<file path="src/rtl/priority_arbiter.sv">
// Eight-way request arbiter with fixed or rotating priority, a per-tenure hold limit
// and one-shot preemption of a requester whose tenure was ended by the hold limit.
module priority_arbiter #(
    parameter int unsigned MAX_HOLD = 16,
    parameter int unsigned RR_MODE  = 0
) (
    input  logic       clk,
    input  logic       rst_n,
    input  logic       enable,
    input  logic [7:0] req,
    output logic [7:0] gnt,
    output logic [2:0] gnt_id,
    output logic       busy,
    output logic       timeout
);

    localparam int unsigned NREQ = 8;
    localparam int unsigned IDW  = 3;
    localparam int unsigned CNTW = 8;

    typedef enum logic {
        IDLE,
        GRANT
    } state_t;

    state_t            state, state_d;
    logic [NREQ-1:0]   gnt_d;
    logic [IDW-1:0]    gnt_id_d;
    logic              busy_d;
    logic              timeout_d;
    logic [CNTW-1:0]   cnt, cnt_d;
    logic [IDW-1:0]    last_id, last_id_d;
    logic [NREQ-1:0]   pmask, pmask_d;

    logic [NREQ-1:0]   elig;
    logic [IDW-1:0]    idx;
    logic [IDW-1:0]    win_id;
    logic              win_found;

    // Winner search; a timed-out requester is skipped only when someone else is asking
    always_comb begin
        elig      = req & ~pmask;
        if (elig == '0) begin
            elig = req;
        end
        idx       = '0;
        win_id    = '0;
        win_found = 1'b0;
        if (RR_MODE != 0) begin
            for (int unsigned i = 1; i <= NREQ; i++) begin
                idx = last_id - IDW'(i);
                if (!win_found && elig[idx]) begin
                    win_found = 1'b1;
                    win_id    = idx;
                end
            end
        end else begin
            for (int unsigned i = 0; i < NREQ; i++) begin
                if (elig[IDW'(i)]) begin
                    win_found = 1'b1;
                    win_id    = IDW'(i);
                end
            end
        end
    end

    // Next-state and registered-output values
    always_comb begin
        state_d   = state;
        gnt_d     = gnt;
        gnt_id_d  = gnt_id;
        busy_d    = busy;
        timeout_d = 1'b0;
        cnt_d     = cnt;
        last_id_d = last_id;
        pmask_d   = pmask;
        case (state)
            IDLE: begin
                if (enable && win_found) begin
                    state_d   = GRANT;
                    gnt_d     = NREQ'(1) << win_id;
                    gnt_id_d  = win_id;
                    busy_d    = 1'b1;
                    cnt_d     = CNTW'(1);
                    last_id_d = win_id;
                    pmask_d   = '0;
                end
            end
            GRANT: begin
                if (!req[gnt_id]) begin
                    state_d = IDLE;
                    gnt_d   = '0;
                    busy_d  = 1'b0;
                    cnt_d   = '0;
                    pmask_d = '0;
                end else if (cnt == CNTW'(MAX_HOLD)) begin
                    state_d   = IDLE;
                    gnt_d     = '0;
                    busy_d    = 1'b0;
                    cnt_d     = '0;
                    timeout_d = 1'b1;
                    pmask_d   = gnt;
                end else begin
                    cnt_d = cnt + CNTW'(1);
                end
            end
            default: begin
                state_d = IDLE;
                gnt_d   = '0;
                busy_d  = 1'b0;
            end
        endcase
    end

    always_ff @(posedge clk) begin
        if (!rst_n) begin
            state   <= IDLE;
            gnt     <= '0;
            gnt_id  <= '0;
            busy    <= 1'b0;
            timeout <= 1'b0;
            cnt     <= '0;
            last_id <= '0;
            pmask   <= '0;
        end else begin
            state   <= state_d;
            gnt     <= gnt_d;
            gnt_id  <= gnt_id_d;
            busy    <= busy_d;
            timeout <= timeout_d;
            cnt     <= cnt_d;
            last_id <= last_id_d;
            pmask   <= pmask_d;
        end
    end

endmodule

</file>
<file path="config.mk">
export PLATFORM = ihp-sg13g2
export DESIGN_NAME = priority_arbiter
export DESIGN_NICKNAME = d
export VERILOG_FILES = /design/src/rtl/priority_arbiter.sv
export SDC_FILE = /design/constraint.sdc
export NUM_CORES = 1
export LEC_CHECK = 0
export ABC_AREA = 0
export BUFFER_PORTS_ARGS = -buffer_cell sg13g2_buf_2
export CAP_MARGIN = 20
export CORE_MARGIN = 20
export CORE_UTILIZATION = 45
export DETAILED_ROUTE_END_ITERATION = 16
export PLACE_DENSITY_LB_ADDON = 0.15
export SKIP_CTS_REPAIR_TIMING = 1
export SLEW_MARGIN = 5
export SYNTH_ARGS = -nofsm -noshare
export SYNTH_HDL_FRONTEND = slang
export SYNTH_SLANG_ARGS = --single-unit
</file>
<file path="constraint.sdc">
create_clock -name clk -period 2.1 [get_ports clk]
set_clock_uncertainty 0.1 [all_clocks]
set_input_delay 0.21 -clock clk [delete_from_list [all_inputs] [get_ports clk]]
set_output_delay 0.21 -clock clk [all_outputs]
set_load 0.03 [all_outputs]
</file>
==> impl_results.rst, run 1 <==
.. list-table::
   :header-rows: 1

   * - Metric
     - Value
   * - Total I/O pin count
     - 24
   * - Leading post-synthesis cells by instance count
     - sg13g2_dfrbpq_1 (30), sg13g2_o21ai_1 (30), sg13g2_nand2_1 (24)
   * - H-tree depth
     - 3
   * - GRT overflow
     - 0
   * - Delay-heaviest family, CP
     - simple AND/OR/NAND/NOR gates
   * - Remaining antenna violation count
     - 0
   * - Total DRC errors in the routed layout
     - 0
   * - Post-layout min period
     - around 1900 ps
   * - DRT Pass-1 Iters
     - 4
   * - Sum of negative setup slack
     - 0 ps
   * - Peak Freq
     - 528 MHz
   * - Per-instance average area after synthesis
     - 15.9 sq um
   * - Path class of the lowest-slack min-delay path
     - in -> reg
   * - Transition time at the pin with the least slew margin
     - 295 ps
   * - CTS Buf Count
     - 9
   * - Final wirelength
     - 5.84 mm
   * - Total power after layout
     - 1.20 mW
   * - Max-slew violation count
     - 0
   * - Clk Latency, worst-skew pair
     - roughly 230 ps
   * - Clock Tree Root
     - sg13g2_buf_4
   * - Floorplan Core Area
     - 6170 sq um
   * - Sequential element share of the synthesized area
     - 0.485
   * - Worst relative slew slack
     - 0.882
   * - Vias after detailed routing
     - 1523
   * - Simple logic cell fraction of the synthesized area
     - 0.221
   * - Per-cell via count in the routed design
     - about 5.9
   * - Sequential cell area
     - 1470 sq um
   * - Total Die Area
     - 14900 sq um
   * - Combinational family with the most area after synthesis
     - simple AND/OR/NAND/NOR gates
   * - Number of register bits inferred by synthesis
     - 30
   * - Top fanout value on the critical path
     - 7
   * - Top_reg_cell synth
     - sg13g2_dfrbpq_1
   * - Fraction of synthesized cell area in xor and xnor cells
     - 0.00479
   * - Number of filler instances in the final layout
     - 344
   * - Max-cap violations
     - 0
   * - Post-route clock period utilization
     - 0.902
   * - Routed wire per std cell
     - 22.5 um
   * - Distinct cells, synth
     - 29
   * - Type of origin of the critical path
     - register
   * - Routed Metal2 length
     - 2.91 mm
   * - Cell area after synthesis
     - 3030 sq um
   * - Placed wire-length estimate after detailed placement
     - 4.56 mm
   * - Wire length of the first global-routing pass
     - between 9 and 10 mm
   * - Count of nets after finishing
     - 270
   * - Starting density of the core
     - 0.491
   * - Die Height
     - between 100 and 150 um
   * - Number of antenna violations at the first check in global routing
     - 0
   * - Leakage
     - 174 nW
   * - Final Hold Viols
     - 0
   * - Data required time of the critical path
     - 2080 ps
   * - Total setup violations reported at the end of the flow
     - 0
   * - Clock-pin slew on the worst setup and hold paths
     - ~40 ps
   * - DP Worst Slack
     - around 25 ps
   * - Num rows
     - 20
   * - Number of global-route vias before repair
     - between 1500 and 2000
   * - Width of the die
     - 122 um
   * - Gate count of the mapped netlist
     - 191
   * - RSZ-0062 raised after global routing
     - no
   * - Tap cell instance count
     - 0
   * - Iteration-0 DRC Markers
     - 49
   * - Compound-cell area share of the yosys netlist
     - 0.215
   * - Multiplexer share of the synthesized area
     - 0.0372
   * - Ratio of total power to cell area
     - 331 nW/um^2
   * - Final weighted congestion in routability-driven placement
     - ~0.47
   * - Clock Tree Buf Depth
     - 2
   * - Share of layout cells above drive strength 1
     - 0.143
   * - Proportion of netlist area held by the largest area contributor
     - 0.485
   * - VDD IR-drop max
     - 1.71 mV
   * - Final worst setup slack
     - 207 ps
   * - Crit path arrival time
     - 1870 ps
   * - WL Metal3
     - about 2.9 mm
   * - Growth of design area from synthesis to finish
     - 19.9%
   * - Diode insertion count for antenna repair
     - 0
   * - Syn. warnings
     - 1
   * - TritonCTS clock tree
     - done
   * - Number of max-fanout violations in the final report
     - 0
   * - Status
     - finished, final reports clean
   * - Cells taking the most area after synthesis
     - sg13g2_dfrbpq_1 (49%), sg13g2_o21ai_1 (9.0%), sg13g2_nand2_1 (5.8%)
   * - Register-to-Register Setup Slack
     - 210 ps
   * - Number of sinks on the clock net
     - 30
   * - GRT Resource Usage Total
     - 0.0571
   * - Quantity of I/O buffers inserted on ports
     - 23
   * - Maximum number of pins on one net before global-route repair
     - 9
   * - CP max-delay cell
     - sg13g2_nand4_1
   * - Count of buffer and inverter cells on the critical path
     - 3
   * - Critical path start-end classification
     - reg -> reg
   * - Worst stage delay on the critical path
     - 290 ps
   * - Wire length on Metal4
     - 79 um
   * - Type of element capturing the critical path
     - register
   * - Cell-by-cell listing of the critical path
     - nand2b_1, nand4_1, buf_8, o21ai_1, a22oi_1, nand4_1, buf_4, a21oi_2, buf_1, nand2_1, o21ai_1
   * - Cell type with the highest aggregate area in the netlist
     - sg13g2_dfrbpq_1
   * - Multi-input gate area in the final layout
     - between 1000 and 1500 sq um
-- routing by layer --
layer   global-route usage  vias to the layer above  share of wire
Metal5                   0                        -              0
Metal4                   0                        0          0.014
Metal3              0.0987                       23           0.49
Metal2               0.133                      688           0.50
Metal1                   -                      812              -
-- layout make-up --
class	instances	share of cell area
multi-input combinational	147	0.399
tie	30	0.0600
clock buffer	9	0.0360
clock inverter	2	0.00300
sequential	30	0.405
timing repair buffer	35	0.0885
inverter	6	0.00900
-- kinds of logic after synthesis --
logic type                after synthesis
other                                   1
and+or+nand+nor                        77
DFF                                    30
AOI/OAI and AO/OA                      65
buffers and inverters                  13
xor gates and xnor gates                1
muxes                                   4
-- where the power goes --
group | internal, mW | total, mW | switching, mW
Clock | 0.159 | 0.299 | 0.140
Sequential | 0.788 | 0.798 | 0.00967
Combinational | 0.0397 | 0.107 | 0.0668
Total | 0.987 | 1.20 | 0.216
-- path summary, 6_finish.rpt --
kind	start	endpoint	cells after the start
setup reg to reg	pmask[7]	gnt[5]	11
setup / recovery	pmask[7]	gnt[5]	11
hold reg to reg	gnt[2]	gnt[2]	2
hold / removal	rst_n	cnt[6]	3
-- state kept, by name, summed over array words and instances, names as in the netlist --
signal and flops:
cnt 8, gnt 8, pmask 8, gnt_id 3, busy 1, state 1
timeout 1
-- metrics by stage --
step                      instances  area (sq um)   util  hold slack (ps)
after CTS                       255          3590  0.583             70.0
final                           259          3630  0.589             76.1
after global placement          244          3450  0.560              195
after global routing            259          3630  0.589             61.9
after detailed placement        244          3450  0.560              201
after floorplan                 220          3240      -              172
-- worst reg2reg max path, stage by stage (launching register included) --
cell	delay, ps
sg13g2_dfrbpq_1	200
sg13g2_nand2b_1	90
sg13g2_nand4_1	100
sg13g2_buf_8	110
sg13g2_o21ai_1	100
sg13g2_a22oi_1	140
sg13g2_nand4_1	290
sg13g2_buf_4	160
sg13g2_a21oi_2	140
sg13g2_buf_1	170
sg13g2_nand2_1	80
sg13g2_o21ai_1	50
-- cell usage in the layout, fill, tap and decap left out, drive strengths merged --
master / count
nand2b: 11
buf: 44
mux2: 2
nand3: 3
nor2b: 2
a21oi: 20
or4: 1
nor3: 4
or3: 1
mux4: 2
a22oi: 6
inv: 8
a21o: 5
xnor2: 1
dfrbpq: 30
nand3b: 1
nand4: 4
nand2: 24
and3: 3
nor2: 10
or2: 1
and2: 11
o21ai: 30
a221oi: 4
nor4: 1
tiehi: 30
No activity file was read; power rests on OpenSTA's default activity.
==> run 2, diff against run 1 <==
- CORE_UTILIZATION: 45 -> 40
==> impl_results.rst, run 2 (synthesis results as in run 1) <==
.. list-table::
   :header-rows: 1

   * - Metric
     - Value
   * - Final wirelength
     - 6.05 mm (was 5.84 mm)
   * - Sequential cell fraction of total power
     - 0.661 (was 0.663)
   * - Total DRC errors in the routed layout
     - 0 (unchanged)
   * - Reg-to-reg critical path startpoint
     - pmask[7] (unchanged)
   * - Iteration-0 DRC Markers
     - 109 (was 49)
   * - Placed wire-length estimate after detailed placement
     - 4.58 mm (was 4.56 mm)
   * - Wire length of the first global-routing pass
     - 9.58 mm (was 9.25 mm)
   * - GRT overflow
     - 0 (unchanged)
   * - Clock-pin slew on the worst setup and hold paths
     - 40 ps (about the same)
   * - Worst hold path stage count
     - 3 (unchanged)
   * - Critical hold path startpoint
     - rst_n (unchanged)
   * - DRT Pass-1 Iters
     - 4 (unchanged)
   * - CP max-delay cell
     - sg13g2_nand4_1 (unchanged)
   * - Maximum number of pins on one net before global-route repair
     - 9 (unchanged)
   * - TritonCTS clock tree
     - done (unchanged)
   * - Total I/O pin count
     - 24 (unchanged)
   * - Clock Tree Buf Depth
     - 2 (unchanged)
   * - Max-slew violation count
     - 0 (unchanged)
   * - Tap cell instance count
     - 0 (unchanged)
   * - Commonest non-fill, non-tap cells in the layout
     - sg13g2_o21ai_1 (30), sg13g2_dfrbpq_1 (30), sg13g2_tiehi (30) (unchanged)
   * - Endpoint with the worst hold slack
     - cnt[6] (unchanged)
   * - Number of sinks on the clock net
     - 30 (unchanged)
   * - Top fanout value on the critical path
     - 8 (was 7)
   * - Worst relative slew slack
     - 0.852 (was 0.882)
   * - Num rows
     - 22 (was 20)
   * - Post-route clock period utilization
     - 0.923 (was 0.902)
   * - H-tree depth
     - 3 (unchanged)
   * - Final weighted congestion in routability-driven placement
     - 0.465 (was 0.473)
   * - Crit path arrival time
     - 1920 ps (was 1870 ps)
   * - Growth of design area from synthesis to finish
     - 20.1% (was 19.9%)
   * - Final Hold Viols
     - 0 (unchanged)
   * - Ratio of total power to cell area
     - 332 nW/um^2 (was 331 nW/um^2)
   * - Area of all placed cells without fillers
     - 3640 sq um (was 3630 sq um)
   * - Internal power contribution
     - 0.989 mW (was 0.987 mW)
   * - Diode insertion count for antenna repair
     - 0 (unchanged)
   * - Registers with the most flip-flops
     - cnt (8), gnt (8), pmask (8) (unchanged)
   * - Crit Reg-Reg Endpoint
     - gnt[1] (was gnt[5])
   * - Type of origin of the critical path
     - register (unchanged)
   * - Number of filler instances in the final layout
     - 438 (was 344)
   * - Floorplan Core Area
     - 7190 sq um (was 6170 sq um)
   * - Max-cap violations
     - 0 (unchanged)
   * - Post-placement cell area
     - 3450 sq um (about the same)
   * - Total Die Area
     - 16100 sq um (was 14900 sq um)
   * - Transition time at the pin with the least slew margin
     - 371 ps (was 295 ps)
   * - Multi-input gate area in the final layout
     - 1450 sq um (unchanged)
   * - Type of element capturing the critical path
     - register (unchanged)
   * - Width of the die
     - 127 um (was 122 um)
   * - Post-layout min period
     - 1940 ps (was 1890 ps)
   * - Cell-by-cell listing of the critical path
     - nand2b_1, nand4_1, buf_1, o21ai_1, a22oi_1, nand4_1, a21oi_2, buf_1, nand2_1, o21ai_1 (was nand2b_1, nand4_1, buf_8, o21ai_1, a22oi_1, nand4_1, buf_4, a21oi_2, buf_1, nand2_1, o21ai_1)
   * - Clock Tree Root
     - sg13g2_buf_4 (unchanged)
   * - RSZ-0062 raised after global routing
     - no (unchanged)
   * - Routed wire per std cell
     - 23.2 um (was 22.5 um)
   * - Net switching power of the design
     - 0.217 mW (was 0.216 mW)
   * - Routed Metal2 length
     - 3.20 mm (was 2.91 mm)
   * - Leakage
     - 233 nW (was 174 nW)
   * - VDD IR-drop max
     - 3.92 mV (was 1.71 mV)
   * - Worst stage delay on the critical path
     - 360 ps (was 290 ps)
   * - Wire length on Metal4
     - 125 um (was 79 um)
   * - Path class of the lowest-slack min-delay path
     - in -> reg (unchanged)
   * - Remaining antenna violation count
     - 0 (unchanged)
   * - Die Height
     - 127 um (was 122 um)
   * - WL Metal3
     - 2.72 mm (was 2.85 mm)
   * - Quantity of I/O buffers inserted on ports
     - 23 (unchanged)
   * - CTS Buf Count
     - 9 (unchanged)
   * - Data required time of the critical path
     - 2080 ps (about the same)
   * - Register-to-Register Setup Slack
     - 160 ps (was 210 ps)
   * - Sum of negative setup slack
     - 0 ps (unchanged)
   * - Vias after detailed routing
     - 1495 (was 1523)
   * - Critical path start-end classification
     - reg -> reg (unchanged)
   * - Clk Latency, worst-skew pair
     - 220 ps (was 230 ps)
   * - Number of cell instances on the worst register-to-register path
     - 10 (was 11)
   * - Starting density of the core
     - 0.421 (was 0.491)
   * - Number of max-fanout violations in the final report
     - 0 (unchanged)
   * - Switching Fraction
     - 0.180 (about the same)
   * - Peak Freq
     - 516 MHz (was 528 MHz)
   * - Count of nets after finishing
     - 272 (was 270)
   * - Fraction of power consumed by combinational cells
     - 0.093 (was 0.089)
   * - Uppermost metal layer occupied by signal nets
     - Metal4 (unchanged)
   * - Share of layout cells above drive strength 1
     - 0.134 (was 0.143)
   * - Number of antenna violations at the first check in global routing
     - 0 (unchanged)
   * - Sequential cell area
     - 1470 sq um (unchanged)
   * - Total setup violations reported at the end of the flow
     - 0 (unchanged)
   * - Clock network fraction of design power
     - 0.246 (was 0.248)
   * - GRT Resource Usage Total
     - 0.0549 (was 0.0571)
   * - Status
     - finished, final reports clean (unchanged)
   * - Per-cell via count in the routed design
     - 5.73 (was 5.88)
   * - Number of global-route vias before repair
     - 1549 (was 1560)
[run 2: cell count changes in the layout (fill, tap and decap cells not counted)]
cell / delta
sg13g2_buf_2: -1
sg13g2_buf_1: +4
sg13g2_buf_4: -1
[run 2: stage by stage]
step / hold slack, ps / power [mW] / std cells / utilization / worst slack (ps)
finish: 85.0 / 1.21 / 261 / 0.506 / 163
global route: 72.5 / 1.25 / 261 / 0.506 / 11.3
CTS: 77.5 / 1.21 / 255 / 0.500 / 110
detailed placement: 190 / 0.914 / 244 / 0.480 / 70.8
global placement: 197 / 0.915 / 244 / 0.480 / 76.6
floorplan: 172 / 0.875 / 220 / - / 506
[run 2: worst max-delay path: cells and delay by family, from the launching register on]
family	cells	cell delay [ps]
AOI/OAI and AO/OA	4	610
buffers and inverters	2	300
DFF	1	190
and+or+nand+nor	4	600
[run 2: final cells by class]
type / instances / share of cell area
flip-flops and latches: 30 / 0.404
multi-input cells: 147 / 0.398
repair buffers: 37 / 0.0898
tie cells: 30 / 0.0599
clock buffers: 9 / 0.0359
inverters: 6 / 0.00898
clock inverters: 2 / 0.00299
[run 2: power groups by stage]
stage,combinational [mW],clock (mW),sequential [mW]
finish,0.112,0.297,0.798
floorplan,0.0634,0,0.812
detailed placement,0.108,0,0.806
global placement,0.109,0,0.806
CTS,0.109,0.307,0.798
global route,0.123,0.333,0.799
[run 2: how the worst max path moves through the flow]
stage / from / endpoint / slack [ps] / cells past startpoint
after floorplan: gnt_id[0] / pmask[6] / 510 / 9
after global placement: req[1] / gnt[7] / 80 / 11
after detailed placement: req[7] / gnt[7] / 70 / 11
after CTS: pmask[7] / gnt[7] / 110 / 10
after global routing: pmask[7] / gnt[1] / 10 / 10
final: pmask[7] / gnt[1] / 160 / 10
[run 2: routing by layer]
metal,track usage,vias to the layer above
Metal2,0.139,656
Metal1,-,814
Metal4,0,0
Metal3,0.0867,25
Metal5,0,-
==> run 3, diff against run 2 <==
- CORE_ASPECT_RATIO: unset -> 1.25
- clock period: 2.1 -> 2.2 ns (I/O delays scaled with it)
==> impl_results.rst, run 3 (synthesis results as in run 1) <==
.. list-table::
   :header-rows: 1

   * - Metric
     - Value
   * - Status
     - finished, final reports clean (unchanged)
   * - Tap cell instance count
     - 0 (unchanged)
   * - H-tree depth
     - 3 (unchanged)
   * - Routed Metal2 length
     - 3.34 mm (was 3.20 mm)
   * - Crit path arrival time
     - 2020 ps (was 1920 ps)
   * - Register-to-Register Setup Slack
     - 170 ps (was 160 ps)
   * - Count of nets after finishing
     - 268 (was 272)
   * - Area of all placed cells without fillers
     - 3600 sq um (was 3640 sq um)
   * - Type of origin of the critical path
     - register (unchanged)
   * - Starting density of the core
     - 0.415 (was 0.421)
   * - Max-slew violation count
     - 0 (unchanged)
   * - Final Hold Viols
     - 0 (unchanged)
   * - Peak Freq
     - 493 MHz (was 516 MHz)
   * - Cells after DPL
     - 243 (was 244)
   * - Fraction of power consumed by combinational cells
     - 0.088 (was 0.093)
   * - Maximum number of pins on one net before global-route repair
     - 9 (unchanged)
   * - Commonest non-fill, non-tap cells in the layout
     - sg13g2_o21ai_1 (30), sg13g2_dfrbpq_1 (30), sg13g2_tiehi (30) (unchanged)
   * - WL Metal3
     - 2.59 mm (was 2.72 mm)
   * - Net switching power of the design
     - 0.203 mW (was 0.217 mW)
   * - Clock Tree Root
     - sg13g2_buf_4 (unchanged)
   * - Non-Filler Instances
     - 257 (was 261)
   * - Worst hold path stage count
     - 3 (unchanged)
   * - RSZ-0062 raised after global routing
     - no (unchanged)
   * - Sum of negative setup slack
     - 0 ps (unchanged)
   * - Total DRC errors in the routed layout
     - 0 (unchanged)
   * - Per-cell via count in the routed design
     - 6.00 (was 5.73)
   * - Total Die Area
     - 16200 sq um (was 16100 sq um)
   * - Wire length of the first global-routing pass
     - 9.45 mm (was 9.58 mm)
   * - Final wirelength
     - 6.15 mm (was 6.05 mm)
   * - Max-cap violations
     - 0 (unchanged)
   * - Clock network fraction of design power
     - 0.246 (about the same)
   * - DP Worst Slack
     - -14.3 ps (was 70.8 ps)
   * - Total setup violations reported at the end of the flow
     - 0 (unchanged)
   * - Sequential cell fraction of total power
     - 0.666 (was 0.661)
   * - Critical path start-end classification
     - reg -> reg (unchanged)
   * - Diode insertion count for antenna repair
     - 0 (unchanged)
   * - Num rows
     - 25 (was 22)
   * - Worst relative slew slack
     - 0.870 (was 0.852)
   * - Leakage
     - 241 nW (was 233 nW)
   * - Reg-to-reg critical path startpoint
     - pmask[1] (was pmask[7])
   * - Growth of design area from synthesis to finish
     - 18.9% (was 20.1%)
   * - Post-placement cell area
     - 3430 sq um (was 3450 sq um)
   * - Iteration-0 DRC Markers
     - 122 (was 109)
   * - Share of layout cells above drive strength 1
     - 0.140 (was 0.134)
   * - Remaining antenna violation count
     - 0 (unchanged)
   * - Type of element capturing the critical path
     - register (unchanged)
   * - CP Launch Point
     - pmask[1] (was pmask[7])
   * - Floorplan Core Area
     - 7300 sq um (was 7190 sq um)
   * - Clk Latency, worst-skew pair
     - 220 ps (about the same)
   * - Ratio of total power to cell area
     - 318 nW/um^2 (was 332 nW/um^2)
   * - Die Height
     - 137 um (was 127 um)
   * - Number of filler instances in the final layout
     - 454 (was 438)
   * - Post-layout min period
     - 2030 ps (was 1940 ps)
   * - Final worst setup slack
     - 171 ps (was 163 ps)
   * - Placed wire-length estimate after detailed placement
     - 4.80 mm (was 4.58 mm)
   * - Clock Tree Buf Depth
     - 2 (unchanged)
   * - Width of the die
     - 118 um (was 127 um)
   * - Number of max-fanout violations in the final report
     - 0 (unchanged)
   * - Switching Fraction
     - 0.177 (was 0.180)
   * - Path class of the lowest-slack min-delay path
     - in -> reg (unchanged)
   * - Number of antenna violations at the first check in global routing
     - 0 (unchanged)
   * - GRT Resource Usage Total
     - 0.0551 (was 0.0549)
   * - GRT overflow
     - 0 (unchanged)
   * - Internal power contribution
     - 0.941 mW (was 0.989 mW)
   * - Top fanout value on the critical path
     - 8 (unchanged)
   * - Final weighted congestion in routability-driven placement
     - 0.496 (was 0.465)
   * - Wire length on Metal4
     - 195 um (was 125 um)
   * - CTS Buf Count
     - 9 (unchanged)
   * - Timing endpoint of the critical path
     - cnt[4] (was gnt[1])
   * - DRT Pass-1 Iters
     - 4 (unchanged)
   * - Quantity of I/O buffers inserted on ports
     - 23 (unchanged)
   * - VDD IR-drop max
     - 1.54 mV (was 3.92 mV)
   * - Registers with the most flip-flops
     - cnt (8), gnt (8), pmask (8) (unchanged)
   * - Number of global-route vias before repair
     - 1516 (was 1549)
   * - Routed wire per std cell
     - 23.9 um (was 23.2 um)
   * - Transition time at the pin with the least slew margin
     - 325 ps (was 371 ps)
   * - Number of cell instances on the worst register-to-register path
     - 10 (unchanged)
   * - Total I/O pin count
     - 24 (unchanged)
   * - Vias after detailed routing
     - 1543 (was 1495)
   * - Data required time of the critical path
     - 2190 ps (was 2080 ps)
   * - Post-route clock period utilization
     - 0.922 (was 0.923)
   * - TritonCTS clock tree
     - done (unchanged)
   * - Number of sinks on the clock net
     - 30 (unchanged)
   * - Crit Reg-Reg Endpoint
     - cnt[4] (was gnt[1])
   * - Clock-pin slew on the worst setup and hold paths
     - 40 ps (about the same)
   * - Total power after layout
     - 1.14 mW (was 1.21 mW)
-- run 3: final cells by class --
class                   instances  area, sq um  area share
flip-flops and latches         30         1470       0.408
tie cells                      30          218      0.0605
clock inverters                 2         10.9     0.00302
repair buffers                 33          290      0.0806
multi-input cells             147         1450       0.402
clock buffers                   9          131      0.0363
inverters                       6         32.7     0.00907
-- run 3: how the worst min path moves through the flow --
stage | startpoint | end | slack [ps]
final | rst_n | cnt[6] | 90
after detailed placement | gnt[4] | gnt[4] | 200
after floorplan | cnt[6] | cnt[6] | 170
after CTS | rst_n | cnt[6] | 80
after global placement | cnt[6] | cnt[6] | 190
after global routing | rst_n | cnt[6] | 80
-- run 3: power by group through the flow --
stage / clock, mW / combinational [mW] / sequential (mW)
after floorplan: 0 / 0.0605 / 0.775
after global placement: 0 / 0.0999 / 0.770
after detailed placement: 0 / 0.0990 / 0.770
after CTS: 0.294 / 0.0995 / 0.762
after global routing: 0.319 / 0.110 / 0.763
final: 0.282 / 0.100 / 0.762
-- run 3: metal layers --
metal / up-vias / track usage / part of all wire
Metal2: 701 / 0.145 / 0.54
Metal4: 2 / 0 / 0.032
Metal1: 804 / - / -
Metal3: 36 / 0.0828 / 0.42
Metal5: - / 0 / 0.0031
-- run 3: worst max-delay path, cell delays in order, from the launching register on --
cell             delay, ps
sg13g2_dfrbpq_1        210
sg13g2_nand2b_1        100
sg13g2_nand4_1          60
sg13g2_buf_1           170
sg13g2_o21ai_1         140
sg13g2_a22oi_1         160
sg13g2_nand4_1         320
sg13g2_a21oi_2         250
sg13g2_buf_2           170
sg13g2_o21ai_1          90
sg13g2_a221oi_1        120
-- run 3: stage by stage --
step	utilization	hold slack, ps
floorplan	-	172
global placement	0.470	193
detailed placement	0.470	198
CTS	0.489	82.9
global route	0.493	75.6
finish	0.493	92.9
